$ cat src/rtl/iob_plic_claimer.sv
// iob_plic_claimer: hardware stand-in for a CPU interrupt service routine.
// It serves one PLIC target. On irq it reads the claim register, passes the
// claimed ID to a local handler, waits for done, then writes the ID back to
// complete the interrupt. A claim that returns ID 0 is counted as spurious.
module iob_plic_claimer #(
  parameter int          ADDR_W       = 16,
  parameter int          DATA_W       = 32,
  parameter int          ID_W         = 6,
  parameter int unsigned CLAIM_ADDR   = 0,
  parameter int          GUARD_CYCLES = 2,
  parameter int          CNT_W        = 8
) (
  input  logic                clk_i,
  input  logic                arst_i,
  input  logic                en_i,
  input  logic                irq_i,
  output logic                iob_avalid_o,
  output logic [ADDR_W-1:0]   iob_addr_o,
  output logic [DATA_W-1:0]   iob_wdata_o,
  output logic [DATA_W/8-1:0] iob_wstrb_o,
  input  logic                iob_ready_i,
  input  logic                iob_rvalid_i,
  input  logic [DATA_W-1:0]   iob_rdata_i,
  output logic                id_valid_o,
  output logic [ID_W-1:0]     id_o,
  input  logic                id_ready_i,
  input  logic                done_i,
  output logic                busy_o,
  output logic [CNT_W-1:0]    spurious_o
);

  // A guard of zero cycles still needs one cycle in GUARD to leave it.
  localparam int GUARD_LEN = (GUARD_CYCLES < 1) ? 1 : GUARD_CYCLES;
  localparam int GCNT_W    = (GUARD_LEN < 2) ? 1 : $clog2(GUARD_LEN);
  localparam logic [GCNT_W-1:0] GUARD_LAST = GCNT_W'(GUARD_LEN - 1);
  localparam logic [ADDR_W-1:0] CLAIM_A    = ADDR_W'(CLAIM_ADDR);

  typedef enum logic [2:0] {
    S_IDLE     = 3'd0,
    S_RD_REQ   = 3'd1,
    S_RD_WAIT  = 3'd2,
    S_DISPATCH = 3'd3,
    S_SERVICE  = 3'd4,
    S_WR_REQ   = 3'd5,
    S_GUARD    = 3'd6
  } state_t;

  state_t            state_reg;
  state_t            state_next;
  logic [ID_W-1:0]   id_reg;
  logic [CNT_W-1:0]  spur_reg;
  logic [GCNT_W-1:0] guard_cnt_reg;
  logic              claim_zero;
  logic              guard_done;
  logic              unused_rdata;

  assign claim_zero = (iob_rdata_i[ID_W-1:0] == '0);
  assign guard_done = (guard_cnt_reg == GUARD_LAST);

  // Only the ID field of the claim word is meaningful.
  assign unused_rdata = ^iob_rdata_i[DATA_W-1:ID_W];

  // State register; reset aborts any sequence without issuing a complete.
  always_ff @(posedge clk_i or posedge arst_i) begin
    if (arst_i) begin
      state_reg <= S_IDLE;
    end else begin
      state_reg <= state_next;
    end
  end

  // Next-state logic.
  always_comb begin
    state_next = state_reg;
    case (state_reg)
      S_IDLE:     if (en_i && irq_i) state_next = S_RD_REQ;
      S_RD_REQ:   if (iob_ready_i) state_next = S_RD_WAIT;
      S_RD_WAIT:  if (iob_rvalid_i) state_next = claim_zero ? S_GUARD : S_DISPATCH;
      S_DISPATCH: if (id_ready_i) state_next = done_i ? S_WR_REQ : S_SERVICE;
      S_SERVICE:  if (done_i) state_next = S_WR_REQ;
      S_WR_REQ:   if (iob_ready_i) state_next = S_GUARD;
      S_GUARD:    if (guard_done) state_next = S_IDLE;
      default:    state_next = S_IDLE;
    endcase
  end

  // Claimed ID, saturating spurious counter and guard timer.
  always_ff @(posedge clk_i or posedge arst_i) begin
    if (arst_i) begin
      id_reg        <= '0;
      spur_reg      <= '0;
      guard_cnt_reg <= '0;
    end else begin
      if (state_reg == S_RD_WAIT && iob_rvalid_i) begin
        id_reg <= iob_rdata_i[ID_W-1:0];
        if (claim_zero && spur_reg != {CNT_W{1'b1}}) begin
          spur_reg <= spur_reg + 1'b1;
        end
      end
      if (state_reg != S_GUARD) begin
        guard_cnt_reg <= '0;
      end else if (!guard_done) begin
        guard_cnt_reg <= guard_cnt_reg + 1'b1;
      end
    end
  end

  // Bus and handler outputs decoded from the current state.
  always_comb begin
    iob_avalid_o = 1'b0;
    iob_addr_o   = '0;
    iob_wdata_o  = '0;
    iob_wstrb_o  = '0;
    id_valid_o   = 1'b0;
    case (state_reg)
      S_RD_REQ: begin
        iob_avalid_o = 1'b1;
        iob_addr_o   = CLAIM_A;
      end
      S_WR_REQ: begin
        iob_avalid_o = 1'b1;
        iob_addr_o   = CLAIM_A;
        iob_wdata_o  = DATA_W'(id_reg);
        iob_wstrb_o  = '1;
      end
      S_DISPATCH: id_valid_o = 1'b1;
      default: ;
    endcase
  end

  assign busy_o     = (state_reg != S_IDLE);
  assign id_o       = id_reg;
  assign spurious_o = spur_reg;

endmodule
$ cat config.mk
export PLATFORM = ihp-sg13g2
export DESIGN_NAME = iob_plic_claimer
export DESIGN_NICKNAME = d
export VERILOG_FILES = /design/src/rtl/iob_plic_claimer.sv
export SDC_FILE = /design/constraint.sdc
export NUM_CORES = 1
export LEC_CHECK = 0
export ABC_AREA = 1
export ABC_CLOCK_PERIOD_IN_PS = 3200
export BUFFER_PORTS_ARGS = -buffer_cell sg13g2_buf_2
export CORE_MARGIN = 20
export CORE_UTILIZATION = 45
export DETAILED_ROUTE_END_ITERATION = 8
export PLACE_DENSITY = 0.88
export SETUP_SLACK_MARGIN = 0.15
export SYNTH_ARGS = -nofsm -noshare
export SYNTH_HDL_FRONTEND = slang
export SYNTH_SLANG_ARGS = --single-unit
$ cat constraint.sdc
create_clock -name clk_i -period 3.2 [get_ports clk_i]
set_input_delay 0.16 -clock clk_i [delete_from_list [all_inputs] [get_ports clk_i]]
set_output_delay 0.16 -clock clk_i [all_outputs]
set_load 0.05 [all_outputs]
After elaboration in Yosys (flattened, before gate mapping)
Cells that the tools add are included. W data, S select, Z words.

Output and inout port bits: 69. Flip-flop bits (word level): 18. Logic and storage cells: 46. Bits of input ports: 40.

Eq/ne operators: 15. Add/subtract/negate cells: 2. Reduce and logical (&&, ||, !) cells: 9. Muxes and demuxes: 16.

Operators with widths (number): $mux W3 (8); $pmux W3 S7 (1); $ne A2 B2 Y1 const B (7); $eq A3 B3 Y1 const B (3); $add A8 B1 Y8 const B (1); $ne A8 B8 Y1 const B (1); $reduce_and A7 Y1 (1); $eq A3 B2 Y1 const B (2); $logic_not A6 Y1 (1); $mux W6 (1); $mux W1 (5); $mux W4 (1); $eq A3 B1 Y1 const B (1); $logic_and A1 B1 Y1 (3); $logic_not A3 Y1 (1); $ne A3 B3 Y1 const B (1); $reduce_bool A3 Y1 (1); $reduce_and A2 Y1 (1); $reduce_or A2 Y1 (1); $add A1 B1 Y1 const B (1).

Depth between registers and ports, before layout
Gate-level depths: netlist of the first run.

Word-level depth: 4. Mapped depth: 8. Gate-level depth less buffers: 8.

Least setup slack after synthesis of the first run
OpenSTA, ideal clock, no wires.

Kind: reg2out. Start point: register state_reg[0]. End point: output port iob_wstrb_o[1]. Required time: 3.040 ns. Slack: 1.622 ns. Path buffers: 1. Stages on the path, launching flop included: 6. Data arrival time: 1.418 ns. Path through: dfrbpq_1 inv_1 nor2_1 nand2_1 inv_1 buf_1.

Longest elaborated chain between the ends: 2.

Ends and longest elaborated chain: start: declaration (line 48) `state_t state_reg;`; start signal: assignment (line 68) `state_reg <= state_next;`; $eq A3 B3 Y1 (line 115) `case (state_reg)`; $mux W4 (line 115); end: declaration (line 20) `output logic [DATA_W/8-1:0] iob_wstrb_o,`.

Every way passes these cells.

Worst setup path after layout of the first run
Start point: register state_reg[0]. End point: output port iob_wstrb_o[3].

The elaborated chain is that of the path after synthesis.

==> run metrics, run 1 <==
Sw Share=0.4061; Routed Metal2 length=approximately 2.8 mm; maximum vdd drop=3.145 mV; crit-path max FO=7; Final Hold Fails=0; hold buffers post-CTS=0; first-pass GRT wire length=7.315 mm; die height=between 100 and 150 um; Vias/cell=between 4 and 5; crit path kind=register to output pin; Tapcells=0; Worst path most repeated cell=inv_1; DRT iter0 DRCs=55; crit path launch type=register; number of distinct library cells after synthesis=20; Num CTS Buffers=5; Final Util=0.5849; mux cell area share after synthesis=0.02527; DP Area=about 2500 um^2; I/O pin total=about 110; Clock power frac=0.094; Synth Instances=between 150 and 200; simple-gate share of the synthesized area=0.3008; Clk pin slew, worst setup/hold paths=about 0.06 ns; final worst path period share=0.3965; Sink Count=18; routability-driven placement congestion ratio=0.5913; slowest CP cell=dfrbpq_1; largest net degree at the start of global routing=9; highest clock rate=around 0.8 GHz; Final setup viols=0; worst-skew pair later-pin latency=about 0.19 ns; Worst Hold Class=input port to register; min Tclk post-route=between 1 and 1.5 ns; Slew @ Worst Pin=approximately 0.29 ns; Slew headroom=0.8837; compound-gate portion of the synthesized area=0.04634; ratio of cells with drive above 1 in the final layout=0.2374; setup repair bufs after CTS=0; status=complete, no violations; Routed WL=just under 5 mm; Critical Path End Type=output pin; number of port buffers=40; CTS HTree Levels=2; Crit path required time=around 3.0 ns; antenna-violating nets left=0; final worst slack=approximately 1.9 ns; max-fanout violation count=0; delay-heaviest family, CP=buffers and inverters; Rows=17; CTS Buffer Depth=2; Synth Area per Inst=around 13 um^2; DR vias=slightly above 1000; Die Area=between 10000 and 15000 um^2; post-detail-place hpwl=about 4.2 mm; Static Leakage=around 120 nW; Initial Util=0.4883; clock root buffer=buf_2; XOR/XNOR share of the synthesized area=0.02022; gr ovfl total=0; GR Util All Layers=0.05748; Max Used Layer=Metal4; Max Cap Viol=0; unrepaired setup endpoints after global routing=no; sequential share of the synthesized area=0.4094; net switching power=about 0.36 mW; die width=~110 um; synthesis-to-finish area growth=19.80%; YS warnings=1; ANT cells=0; worst stage delay on the critical path=about 0.24 ns; final instance area=2580 um^2; core footprint=4411 um^2; post-route clock skew=~0.0091 ns; Comb power frac=0.441; DR WL Metal4=about 14 um; Internal Pwr Total=between 0.5 and 0.6 mW; # DRC=0; CP arrival=about 1.1 ns; CTS resizes=0; Post-Syn Area=around 2200 um^2; fin nets=about 260; Avg WL per Cell=22.09 um; vias in the first global route=1081; crit-path cells=inv_1 -> nor2_1 -> nand2_1 -> inv_1 -> buf_2; Fin Setup TNS=0 ns; Buf+Inv Stages, Crit Path=3; post-synthesis register bit count=18; PD cells=around 340 nW/um^2; main combinational cell family by area after synthesis=simple AND/OR/NAND/NOR gates; max FFs per register=8; WL Metal3=~2.0 mm; Slew Limit Fails=0; antenna violations before repair=0; Setup WS pre-CTS=a little under 2 ns; Sequential Power Share=0.466; CTS tree=done; drt first pass iters=4
power groups by stage:
stage          logic, mW  registers [mW]  clock network (mW)
2_1_floorplan      0.249           0.472                   0
3_3_place_gp       0.383           0.415                   0
3_5_place_dp       0.387           0.416                   0
4_1_cts            0.389           0.412              0.0855
5_1_grt            0.416           0.416              0.0952
6_report           0.390           0.412              0.0827
stage by stage:
step	hold WS, ns	power [mW]	std cells
2_1_floorplan	0.2741	0.7205	212
4_1_cts	0.1624	0.8860	219
5_1_grt	0.1556	0.9268	219
3_3_place_gp	0.2874	0.7975	212
6_report	0.1699	0.8840	219
3_5_place_dp	0.2996	0.8033	212
logic make-up (layout without fill, tap and decap cells):
family,count (synthesis),count (layout)
simple gates,74,74
buf+inv,61,68
flops,18,18
compound gates,11,11
xor+xnor,3,3
mux,3,3
other cells,1,42
worst reg2reg max path, stage by stage (launching register included):
cell	delay, ns
dfrbpq_1	0.26
nand3_1	0.23
nor3_2	0.19
nand4_1	0.31
nand3_1	0.10
nand2_1	0.06
placed cells by master (no fill, tap or decap):
| cell | instances |
|---|---|
| nand4_1 | 1 |
| nand3_1 | 15 |
| mux2_1 | 3 |
| tielo | 42 |
| inv_4 | 1 |
| a21oi_1 | 7 |
| xnor2_1 | 2 |
| buf_2 | 45 |
| nand2_2 | 3 |
| dfrbpq_1 | 18 |
| o21ai_1 | 4 |
| nor2b_1 | 10 |
| nor3_1 | 6 |
| nand2b_1 | 3 |
| xor2_1 | 1 |
| inv_1 | 17 |
| nor2_1 | 10 |
| nand2_1 | 21 |
| nor3_2 | 3 |
| nor4_1 | 2 |
| buf_1 | 5 |
Yosys cell counts:
cell | number | share of area
buf_1 | 45 | 0.15
nand2_1 | 21 | 0.071
dfrbpq_1 | 18 | 0.41
inv_1 | 15 | 0.038
nand3_1 | 15 | 0.063
nor2_1 | 10 | 0.034
nor2b_1 | 10 | 0.042
a21oi_1 | 7 | 0.029
nor3_1 | 6 | 0.025
o21ai_1 | 4 | 0.017
mux2_1 | 3 | 0.025
nand2_2 | 3 | 0.015
nand2b_1 | 3 | 0.013
nor3_2 | 3 | 0.023
nor4_1 | 2 | 0.010
xnor2_1 | 2 | 0.013
inv_4 | 1 | 0.0051
nand4_1 | 1 | 0.0051
tielo | 1 | 0.0034
xor2_1 | 1 | 0.0067
final timing paths:
path,slack [ns],end,cells past startpoint,from
hold reg to reg,0.31,id_o[5],2,id_o[5]
hold / removal,0.17,id_o[2],3,iob_rdata_i[2]
setup reg to reg,1.95,spurious_o[4],5,spurious_o[0]
min in group asynchronous,0.26,state_reg[1],2,arst_i
setup / recovery,1.93,iob_wstrb_o[3],5,state_reg[0]
max in group asynchronous,2.54,id_o[1],4,arst_i
final cells by class:
class / count / area, um^2
Clock buffer: 5 / 45.36
Clock inverter: 2 / 10.89
Fill cell: 264 / 1831
Inverter: 16 / 92.53
Multi-Input combinational cell: 91 / 845.5
Sequential cell: 18 / 881.8
Tie cell: 42 / 304.8
Timing Repair Buffer: 45 / 399.2
routing by layer:
| metal | GRT usage | vias up |
|---|---|---|
| Metal5 | 0 | - |
| Metal4 | 0 | 0 |
| Metal3 | 0.08477 | 6 |
| Metal2 | 0.1540 | 442 |
| Metal1 | - | 565 |
Note: power is estimated with default switching activity, not from simulation.
==> run 2: changes to the inputs <==
ABC_CLOCK_PERIOD_IN_PS = 1200   (was 3200)
CORE_UTILIZATION = 41   (was 45)
PLACE_DENSITY = 0.81   (was 0.88)
clock period = 1.2 ns   (was 3.2 ns; I/O delays follow)
==> run 2 against run 1 <==
  * Largest power group is now combinational logic
  * Utilization is 0.83 points lower
  * Register-to-register slack worse by 1.8 ns
  * Power increased to 2.9 times the previous value
  * Final cell count grew 8.7%
  * Highest routed layer unchanged
  * Largest cell class unchanged
==> run metrics, run 2 (synthesis gave the netlist of run 1 again) <==
hold path startpoint=iob_rdata_i[5] (was iob_rdata_i[2]); largest net degree at the start of global routing=8 (was 9); antenna-violating nets left=0 (unchanged); vias in the first global route=1134 (was 1081); fill cell count=268 (was 264); core footprint=4899 um^2 (was 4411 um^2); delay-heaviest family, CP=simple AND/OR/NAND/NOR gates (was buffers and inverters); routability-driven placement congestion ratio=0.5645 (was 0.5913); antenna violations before repair=0 (unchanged); clock root buffer=buf_4 (was buf_2); Clk pin slew, worst setup/hold paths=0.04 ns (was 0.06 ns); Slew Limit Fails=0 (unchanged); Critical Path End Type=register (was output pin); unrepaired setup endpoints after global routing=yes (was no); Die Area=12650 um^2 (was 11920 um^2); post-detail-place hpwl=4.139 mm (was 4.170 mm); worst stage delay on the critical path=0.20 ns (was 0.24 ns); Avg WL per Cell=21.70 um (was 22.09 um); crit-path cells=inv_4 -> nor3_2 -> nand2_2 -> nor3_2 -> buf_8 -> nand2_2 -> nand3_1 -> nand2_1 (was inv_1 -> nor2_1 -> nand2_1 -> inv_1 -> buf_2); Max Cap Viol=0 (unchanged); cell count of the worst reg-to-reg path=8 (was 5); crit-path max FO=6 (was 7); maximum vdd drop=4.203 mV (was 3.145 mV); first-pass GRT wire length=7.214 mm (was 7.315 mm); final worst path period share=0.8484; final instance area=2825 um^2 (was 2580 um^2); Static Leakage=145.0 nW (was 121.9 nW); net switching power=1.010 mW (was 0.3590 mW); DRT iter0 DRCs=51 (was 55); CTS tree=done (unchanged); area of the multi-input gates=881.8 um^2 (was 845.5 um^2); Routed WL=5.165 mm (was 4.838 mm); worst-skew pair later-pin latency=0.19 ns (about the same); CP arrival=1.09 ns (was 1.11 ns); Rows=18 (was 17); post-route clock skew=0.006093 ns (was 0.009123 ns); number of port buffers=40 (unchanged); highest clock rate=between 0.9 and 1 GHz; Num CTS Buffers=5 (unchanged); Internal Pwr Total=1.541 mW (was 0.5249 mW); PD cells=903.3 nW/um^2 (was 342.6 nW/um^2); status=complete, no violations (unchanged); Tapcells=0 (unchanged); Final Hold Fails=0 (unchanged); Crit path required time=1.27 ns (was 3.04 ns); GR Util All Layers=0.05393 (was 0.05748); max FFs per register=8 (unchanged); die width=112.5 um (was 109.2 um); Initial Util=0.4396 (was 0.4883); hold buffers post-CTS=0 (unchanged); Setup WS pre-CTS=0.05450 ns (was 1.952 ns); Clock power frac=0.117 (was 0.094); synthesis-to-finish area growth=31.17% (was 19.80%); Slew headroom=0.9204 (was 0.8837); DP Area=2593 um^2 (was 2524 um^2); commonest non-fill, non-tap cells in the layout=tielo, buf_2, buf_1, nand2_1 (was buf_2, tielo, nand2_1, dfrbpq_1, inv_1); DR vias=1094 (was 1013); ratio of cells with drive above 1 in the final layout=0.2983 (was 0.2374); slowest CP cell=dfrbpq_2 (was dfrbpq_1); I/O pin total=109 (unchanged); Comb power frac=0.448 (was 0.441); min Tclk post-route=about 1.0 ns; WHS Endpoint=id_o[5] (was id_o[2]); max-fanout violation count=0 (unchanged); fin nets=278 (was 259); die height=112.5 um (was 109.2 um); Buf+Inv Stages, Crit Path=2 (was 3); ANT cells=0 (unchanged); Fin Setup TNS=0 ns (unchanged); final worst slack=0.1819 ns (was 1.931 ns); RR Endpoint=spurious_o[5] (was spurious_o[4]); FF-to-FF setup slack=0.18 ns (was 1.95 ns); CTS HTree Levels=2 (unchanged); Final setup viols=0 (unchanged); Worst Hold Class=input port to register (unchanged); Slew @ Worst Pin=0.1996 ns (was 0.2915 ns); Vias/cell=4.597 (was 4.626); RR Startpoint=state_reg[1] (was spurious_o[0]); register area=892.7 um^2 (was 881.8 um^2); drt first pass iters=4 (unchanged); CTS Buffer Depth=2 (unchanged); # DRC=0 (unchanged); crit path launch type=register (unchanged); Worst Hold Depth=3 (unchanged); Sw Share=0.3960 (was 0.4061); crit path kind=register to register (was register to output pin); Sequential Power Share=0.435 (was 0.466); most common cell after layout, fill and taps aside=tielo (was buf_2); Sink Count=18 (unchanged); gr ovfl total=0 (unchanged)
==> run 2: layout make-up <==
| type | count | area share |
|---|---|---|
| Sequential cell | 18 | 0.3160 |
| Clock buffer | 5 | 0.02569 |
| Clock inverter | 2 | 0.003854 |
| Timing Repair Buffer | 64 | 0.1991 |
| Multi-Input combinational cell | 91 | 0.3121 |
| Inverter | 16 | 0.03532 |
| Tie cell | 42 | 0.1079 |
==> run 2: stage by stage <==
stage	hold WS (ns)	cells	total power, mW	utilization
2_1_floorplan	0.1741	212	1.961	-
3_3_place_gp	0.2477	216	2.174	0.5293
3_5_place_dp	0.2550	216	2.187	0.5293
4_1_cts	0.05563	225	2.498	0.5526
5_1_grt	0.05715	238	2.686	0.5767
6_report	0.06305	238	2.552	0.5767
==> run 2: power by group through the flow <==
| stage | combinational [mW] | clock (mW) | sequential, mW |
|---|---|---|---|
| 6_report | 1.14 | 0.299 | 1.11 |
| 5_1_grt | 1.23 | 0.337 | 1.12 |
| 4_1_cts | 1.07 | 0.310 | 1.12 |
| 3_5_place_dp | 1.06 | 0 | 1.13 |
| 3_3_place_gp | 1.05 | 0 | 1.12 |
| 2_1_floorplan | 0.685 | 0 | 1.28 |
==> run 2: per-layer routing <==
layer,part of all wire,track usage,vias to the layer above,wire length (um)
Metal5,0,0,-,0
Metal1,-,-,606,-
Metal3,0.42,0.07992,8,2163
Metal4,0.011,0,0,55
Metal2,0.57,0.1443,480,2946
==> run 2: how the worst max path moves through the flow <==
stage                             start       endpoint  slack, ns  depth (start not counted)
final                      state_reg[1]  spurious_o[5]       0.18                          8
after global routing      spurious_o[0]  spurious_o[5]       0.11                          6
after CTS                 spurious_o[0]  spurious_o[3]       0.16                          6
after detailed placement   state_reg[1]  spurious_o[3]       0.05                          7
after global placement     state_reg[1]  spurious_o[4]       0.09                          7
after floorplan            state_reg[1]  spurious_o[7]       0.08                          6
==> run 2: what timing repair did <==
item,4_1_cts,5_1_grt
setup endpoints to repair,8,10
resized for setup,0,4
pin swaps,1,9
cloned,0,0
setup buffers,2,13
==> run 2: worst reg2reg max path: stages (launching register included) <==
cell,delay (ns)
dfrbpq_2,0.20
inv_4,0.04
nor3_2,0.11
nand2_2,0.07
nor3_2,0.12
buf_8,0.11
nand2_2,0.11
nand3_1,0.08
nand2_1,0.06
